==> src/rtl/edl_delay_tuner.sv <==
// edl_delay_tuner: windowed EDL error counter that steps a shared delay-line code via req/ack
module edl_delay_tuner #(
  parameter int NSTAGE     = 4,
  parameter int CODE_W     = 4,
  parameter int WINDOW     = 64,
  parameter int ERR_HI     = 3,
  parameter int QUIET_WIN  = 2,
  parameter int CODE_RESET = 8,
  parameter int CODE_MIN   = 1,
  parameter int CODE_MAX   = 15
) (
  input  logic              clk,
  input  logic              rst,
  input  logic              en,
  input  logic [NSTAGE-1:0] err,
  output logic              cfg_req,
  output logic [CODE_W-1:0] cfg_code,
  input  logic              cfg_ack,
  output logic [CODE_W-1:0] code_out,
  output logic [15:0]       err_total,
  input  logic              clr_stats,
  output logic              at_max,
  output logic              at_min,
  output logic              busy
);
  localparam int WC_W = $clog2(WINDOW + 1);
  localparam int QW = $clog2(QUIET_WIN + 1);
  localparam logic [WC_W-1:0] WIN_LAST = WC_W'(WINDOW - 1);
  localparam logic [QW-1:0] Q_LAST = QW'(QUIET_WIN);
  localparam logic [7:0] HI = 8'(ERR_HI);
  localparam logic [CODE_W-1:0] C_RST = CODE_W'(CODE_RESET);
  localparam logic [CODE_W-1:0] C_MIN = CODE_W'(CODE_MIN);
  localparam logic [CODE_W-1:0] C_MAX = CODE_W'(CODE_MAX);
  typedef enum logic [1:0] {IDLE, COUNT, DECIDE, APPLY} state_t;
  state_t state, state_nx;
  logic [WC_W-1:0] win_cnt;
  logic [7:0] win_err, pop, win_err_nx;
  logic [8:0] win_sum;
  logic [16:0] tot_sum;
  logic [QW-1:0] quiet_cnt, quiet_nx;
  logic hi, zero, up, dn;
  always_comb begin
    pop = '0;
    for (int i = 0; i < NSTAGE; i++) pop = pop + 8'(err[i]);
    win_sum = {1'b0, win_err} + {1'b0, pop};
    win_err_nx = win_sum[8] ? 8'hFF : win_sum[7:0];
    tot_sum = {1'b0, err_total} + {9'b0, pop};
    hi = win_err >= HI;
    zero = win_err == 8'd0;
    quiet_nx = quiet_cnt == Q_LAST ? quiet_cnt : quiet_cnt + 1'b1;
    up = hi && code_out < C_MAX;
    dn = zero && quiet_nx == Q_LAST && code_out > C_MIN;
  end
  always_ff @(posedge clk)
    state <= rst ? IDLE : state_nx;
  always_comb begin
    state_nx = state;
    case (state)
      IDLE:    state_nx = en ? COUNT : IDLE;
      COUNT:   state_nx = !en ? IDLE : win_cnt == WIN_LAST ? DECIDE : COUNT;
      DECIDE:  state_nx = (up || dn) ? APPLY : COUNT;
      APPLY:   state_nx = !cfg_ack ? APPLY : en ? COUNT : IDLE;
      default: state_nx = IDLE;
    endcase
  end
  always_comb begin
    busy = state != IDLE;
    at_max = code_out == C_MAX;
    at_min = code_out == C_MIN;
  end
  always_ff @(posedge clk) begin
    if (rst) begin
      win_cnt <= '0;
      win_err <= '0;
      quiet_cnt <= '0;
      code_out <= C_RST;
      cfg_code <= C_RST;
      cfg_req <= 1'b0;
      err_total <= '0;
    end else begin
      err_total <= clr_stats ? 16'(pop) : tot_sum[16] ? 16'hFFFF : tot_sum[15:0];
      case (state)
        COUNT: begin
          win_cnt <= en ? win_cnt + 1'b1 : '0;
          win_err <= en ? win_err_nx : '0;
        end
        DECIDE: begin
          win_cnt <= '0;
          win_err <= '0;
          quiet_cnt <= (zero && !dn) ? quiet_nx : '0;
          cfg_req <= up || dn;
          if (up) cfg_code <= code_out + 1'b1;
          else if (dn) cfg_code <= code_out - 1'b1;
        end
        APPLY: begin
          if (cfg_ack) code_out <= cfg_code;
          if (cfg_ack) cfg_req <= 1'b0;
        end
        default: begin
          win_cnt <= '0;
          win_err <= '0;
        end
      endcase
    end
  end
endmodule

==> config.mk <==
export PLATFORM = ihp-sg13g2
export DESIGN_NAME = edl_delay_tuner
export DESIGN_NICKNAME = d
export VERILOG_FILES = /design/src/rtl/edl_delay_tuner.sv
export SDC_FILE = /design/constraint.sdc
export NUM_CORES = 1
export LEC_CHECK = 0
export BUFFER_PORTS_ARGS = -buffer_cell sg13g2_buf_4
export CAP_MARGIN = 20
export CORE_MARGIN = 18
export CORE_UTILIZATION = 53
export DETAILED_ROUTE_END_ITERATION = 8
export GPL_ROUTABILITY_DRIVEN = 0
export PLACE_DENSITY = 0.78
export SLEW_MARGIN = 40
export SYNTH_ARGS = -nofsm -noshare
export SYNTH_HDL_FRONTEND = slang
export SYNTH_SLANG_ARGS = --single-unit
==> constraint.sdc <==
create_clock -name clk -period 1.1 [get_ports clk]
set_input_delay 0.11 -clock clk [delete_from_list [all_inputs] [get_ports clk]]
set_output_delay 0.11 -clock clk [all_outputs]
set_load 0.01 [all_outputs]
# Word level (Yosys, flattened, before mapping)
# Index checks and enable logic that the tools add are counted.
[totals]
wordCells = 64
regBits = 44
out_inout_bits = 28
in_bits = 9
[classes]
n_lt_le_gt_ge = 3
mux = 19
n_eq_ne = 9
addsub = 9
n_reduce_logical = 15
[op_table]
columns = ["operator", "n"]
rows = [
  ["$mux 8", 3],
  ["$add 16x4->17", 1],
  ["$mux 16", 1],
  ["$pmux 8 s2", 1],
  ["$pmux 7 s2", 1],
  ["$mux 2", 6],
  ["$add 8x4->9", 1],
  ["$eq 2x2->1 const B", 4],
  ["$ge 8x2->1 const B", 1],
  ["$logic_not 8->1", 1],
  ["$mux 4", 2],
  ["$pmux 2 s4", 1],
  ["$add 7x1->7 const B", 1],
  ["$eq 7x6->1 const B", 1],
  ["$mux 7", 1],
  ["$reduce_and 2->1", 3],
  ["$reduce_bool 2->1", 3],
  ["$add 3x1->4", 1],
  ["$add 4x1->4 const B", 1],
  ["$eq 4x1->1 const B", 1],
  ["$eq 4x4->1 const B", 1],
  ["$gt 4x1->1 const B", 1],
  ["$logic_and 1x1->1", 4],
  ["$lt 4x4->1 const B", 1],
  ["other kinds (12)", 13],
]

# Longest topological paths before layout
[depth]
ltp_word = 8
ltp_mapped = 8

# Least setup slack after synthesis
# Ideal clock, no wire load.
[synth_timing]
kind = "reg-to-reg"
start = "register err_total[0]"
end = "register err_total[7]"
arrival_time_ps = 1103
slack_ps = -129
required_ps = 974
period_less_slack_ps = 1229
path_buffers = 1
path_stages_with_launch = 8
setup_time_ps = 126
cell_sequence = "dfrbpq_1 -> or2_1 -> nor2b_1 -> a221oi_1 -> or3_1 -> buf_8 -> and4_1 -> nor3_1"
[synth_via]
elab_chain_len = 3
[synth_rtl]
columns = ["element", "line_no", "text"]
rows = [
  ["from (decl)", "20", "output logic [15:0] err_total,"],
  ["from (signal assigned)", "81", "err_total <= clr_stats ? 16'(pop) : tot_sum[16] ? 16'hFFFF : tot_sum[15:0];"],
  ["$add 16x4->17", "47", "tot_sum = {1'b0, err_total} + {9'b0, pop};"],
  ["$mux 16", "81", ""],
  ["$mux 8", "81", ""],
]
# No other way between the ends.
# A chain may end at the register's enable or synchronous reset.

# Worst setup path in the final report
[layout_timing]
start = "register err_total[5]"
end = "register err_total[12]"
[layout_via]
elab_chain_len = 2
[layout_rtl]
columns = ["element", "line_no"]
rows = [
  ["$add 16x4->17", "47"],
  ["$mux 16", "81"],
]
# No other way between the ends.

==> PnR_summary.wiki <==
{| class="wikitable"
! Metric !! Value
|-
| Status || finished with violations
|-
| Violations in the final reports || setup timing
|-
| Num CTS Buffers || 9
|-
| FF+latch count, synth || 44
|-
| Most frequent cells in the layout || sg13g2_buf_1 (89), sg13g2_buf_4 (48), sg13g2_tiehi (44)
|-
| Number of global-route vias before repair || 2806
|-
| Core area || 0.009117 sq mm
|-
| Max Fanout on Critical Path || 5
|-
| DRC viols || 0
|-
| Vert. Die Dim || 132.9 um
|-
| Via count || 2842
|-
| Pin count of the biggest net entering global routing || 9
|-
| Net count of the finished layout || 519
|-
| Top FF cell, synth || sg13g2_dfrbpq_1
|-
| Fin Clk Skew || 0.009548 ns
|-
| Initial antenna violation count || 0
|-
| Critical Path Start Type || flip-flop
|-
| Fraction of layout instances using a drive strength above 1 || 0.2019
|-
| Unique cell type count in the Yosys netlist || 34
|-
| Number of failing hold endpoints at the final stage || 0
|-
| # Taps || 0
|-
| Detailed-router iteration count before antenna repair || 4
|-
| Std cell rows || 25
|-
| Average via count per standard cell || 5.518
|-
| Areal power density over the cells || 473.7 mW/mm^2
|-
| PortBufs || 36
|-
| Slew at the pin closest to its max-slew limit || 0.2064 ns
|-
| Cell count after synthesis || 328
|-
| Register-to-Register Path Depth || 9
|-
| H-Tree Depth || 3
|-
| Boundary pin count || 37
|-
| Total of warnings raised by yosys || 1
|-
| DRT iter0 DRCs || 161
|-
| Total number of clock tree sinks || 44
|-
| Capturing element of the worst setup path || err_total[12]
|-
| Global-route usage over all layers || 0.07855
|-
| R2r setup slk || -0.15 ns
|-
| Setup-violating endpoint count in the final report || 23
|-
| Worst reg2reg startpoint || err_total[5]
|-
| Signal arrival time at the worst endpoint || 1.35 ns
|-
| Final WL || 9822 um
|-
| Final cycle utilization of the critical path || 1.141
|-
| Hold Slack || 0.03252 ns
|-
| Number of max-fanout violations in the final report || 0
|-
| Global-route wire length before repair || 16140 um
|-
| Beginning of the critical path || err_total[5]
|-
| Highest ir drop seen on vdd || 12.12 mV
|-
| Clock period minus final worst setup slack || 1.255 ns
|-
| Critical Path Sink Type || flip-flop
|-
| Final Max Tran Viols || 0
|-
| Placed cells || 485
|-
| Post-synthesis instance area || 0.004975 sq mm
|-
| Clock tree from TritonCTS || built
|-
| Wire per inst || 19.07 um
|-
| Die area || 0.01766 sq mm
|-
| Most common cell after layout, fill and taps aside || sg13g2_buf_1
|-
| Mean area per synthesized cell || 15.17 sq um
|-
| Post-detailed-placement half-perimeter wirelength || 7406 um
|-
| Fraction of the yosys area taken by sequential cells || 0.4333
|-
| Lkg Pwr || 185.4 nW
|-
| Hold crit path type || in -> reg
|-
| Sum of overflow across all layers after global routing || 0
|-
| Worst path setup slack after routing || -0.1546 ns
|-
| Effective utilization at floorplan || 0.5457
|-
| CP Data Required Time || 1.19 ns
|-
| Clock latency of the later-clocked register in the worst-skew pair || 0.24 ns
|-
| Reported max-cap violation count || 0
|-
| Count of inserted antenna diode cells || 0
|-
| Headroom to the max-slew limit || 0.9177
|-
| Final core utilization || 0.7431
|-
| Die width || 132.9 um
|-
| Syn-to-layout area delta || 36.18%
|-
| Type of the worst setup path || reg -> reg
|-
| Antenna viol nets, final || 0
|-
| Reg-to-reg critical path endpoint || err_total[12]
|-
| Number of standard cells in the final layout excluding fillers || 515
|-
| Clock-pin slew reported for the worst setup and hold paths after clock tree synthesis || 0.05 ns
|-
| F_max || 797.1 MHz
|-
| Unrepaired setup endpoints after global routing || true
|-
| Deepest clock path buffer count || 2
|-
| Clock Tree Root || sg13g2_buf_4
|-
| Hold_buf cts || 0
|}
[stage by stage]
step | setup WS (ns) | setup TNS, ns | instance area [sq um] | power, mW
finish | -0.1546 | -2.012 | 6775 | 3.209
global placement | -0.1061 | -1.765 | 6341 | 2.479
CTS | -0.1525 | -2.088 | 6633 | 3.209
floorplan | -0.08406 | -0.2301 | 5329 | 2.378
global route | -0.2355 | -4.589 | 6775 | 3.325
detailed placement | -0.1786 | -2.813 | 6341 | 2.489
[logic make-up after synthesis]
| group | Yosys count | share of synthesized area |
|---|---|---|
| other | 1 | 0.001459 |
| and+or+nand+nor | 152 | 0.2827 |
| buffers and inverters | 38 | 0.07003 |
| AOI/OAI and AO/OA | 79 | 0.1688 |
| xor gates and xnor gates | 10 | 0.02918 |
| muxes | 4 | 0.01459 |
| DFF | 44 | 0.4333 |
[critical path, stage by stage (launching register included)]
cell and delay, ns:
sg13g2_dfrbpq_2 0.19, sg13g2_nand4_1 0.11, sg13g2_buf_2 0.12, sg13g2_nor2b_1 0.06, sg13g2_a221oi_1 0.07, sg13g2_buf_2 0.12
sg13g2_nor2_2 0.10, sg13g2_buf_8 0.11, sg13g2_nand3_1 0.09, sg13g2_a221oi_1 0.14
[cells in the mapped netlist, types with 3 or more instances]
cell / n / area share
sg13g2_a21oi_1: 26 / 0.047
sg13g2_nand2b_1: 6 / 0.011
sg13g2_nor4_1: 5 / 0.011
sg13g2_a21o_1: 7 / 0.018
sg13g2_nand4_1: 9 / 0.020
sg13g2_or3_1: 3 / 0.0077
sg13g2_inv_1: 21 / 0.023
sg13g2_nor3_1: 15 / 0.027
sg13g2_dfrbpq_1: 44 / 0.43
sg13g2_mux2_1: 4 / 0.015
sg13g2_o21ai_1: 22 / 0.040
sg13g2_xor2_1: 3 / 0.0088
sg13g2_a221oi_1: 13 / 0.038
sg13g2_nor2_1: 30 / 0.044
sg13g2_nand2_1: 25 / 0.036
sg13g2_and3_1: 5 / 0.013
sg13g2_and2_1: 8 / 0.015
sg13g2_or2_1: 7 / 0.013
sg13g2_a22oi_1: 9 / 0.020
sg13g2_and4_1: 8 / 0.023
sg13g2_xnor2_1: 7 / 0.020
sg13g2_buf_1: 12 / 0.018
sg13g2_nand3_1: 16 / 0.029
sg13g2_nor2b_1: 9 / 0.016
[final cells by class]
cell class	instances	area, sq um
inverters	21	114.3
flip-flops and latches	44	2172
tie cells	44	319.3
clock inverters	4	21.77
repair buffers	145	1415
multi-input cells	245	2580
fillers	425	2342
clock buffers	12	152.4
[worst min-delay path by stage]
stage / startpoint / to / slack, ns / cells after the start
after floorplan: clr_stats / err_total[2] / 0.20 / 1
after global placement: rst / err_total[1] / 0.27 / 2
after detailed placement: rst / err_total[2] / 0.28 / 2
after CTS: rst / err_total[2] / 0.02 / 2
after global routing: rst / err_total[2] / 0.02 / 2
final: rst / err_total[2] / 0.03 / 2
[flip-flops by register name, summed over array words and instances (netlist names)]
signal,cells
err_total,16
state,2
cfg_req,1
cfg_code,4
win_err,8
win_cnt,7
quiet_cnt,2
code_out,4
[layer usage]
metal	track usage	wire length (um)
Metal2	0.2078	5412
Metal3	0.1159	4006
Metal5	0	0
Metal4	0.002688	403
[power breakdown]
group | total [mW] | internal [mW] | switching [mW]
Combinational | 0.292 | 0.134 | 0.157
Sequential | 2.19 | 2.17 | 0.0126
Clock | 0.731 | 0.343 | 0.389
Total | 3.21 | 2.65 | 0.559
[what timing repair did]
action,4_1_cts,5_1_grt
resized for setup,11,20
pin swaps,7,10
endpoints found under the hold margin,0,0
setup buffers,8,7
setup endpoints to repair,29,32
(Power assumes the default switching activity.)
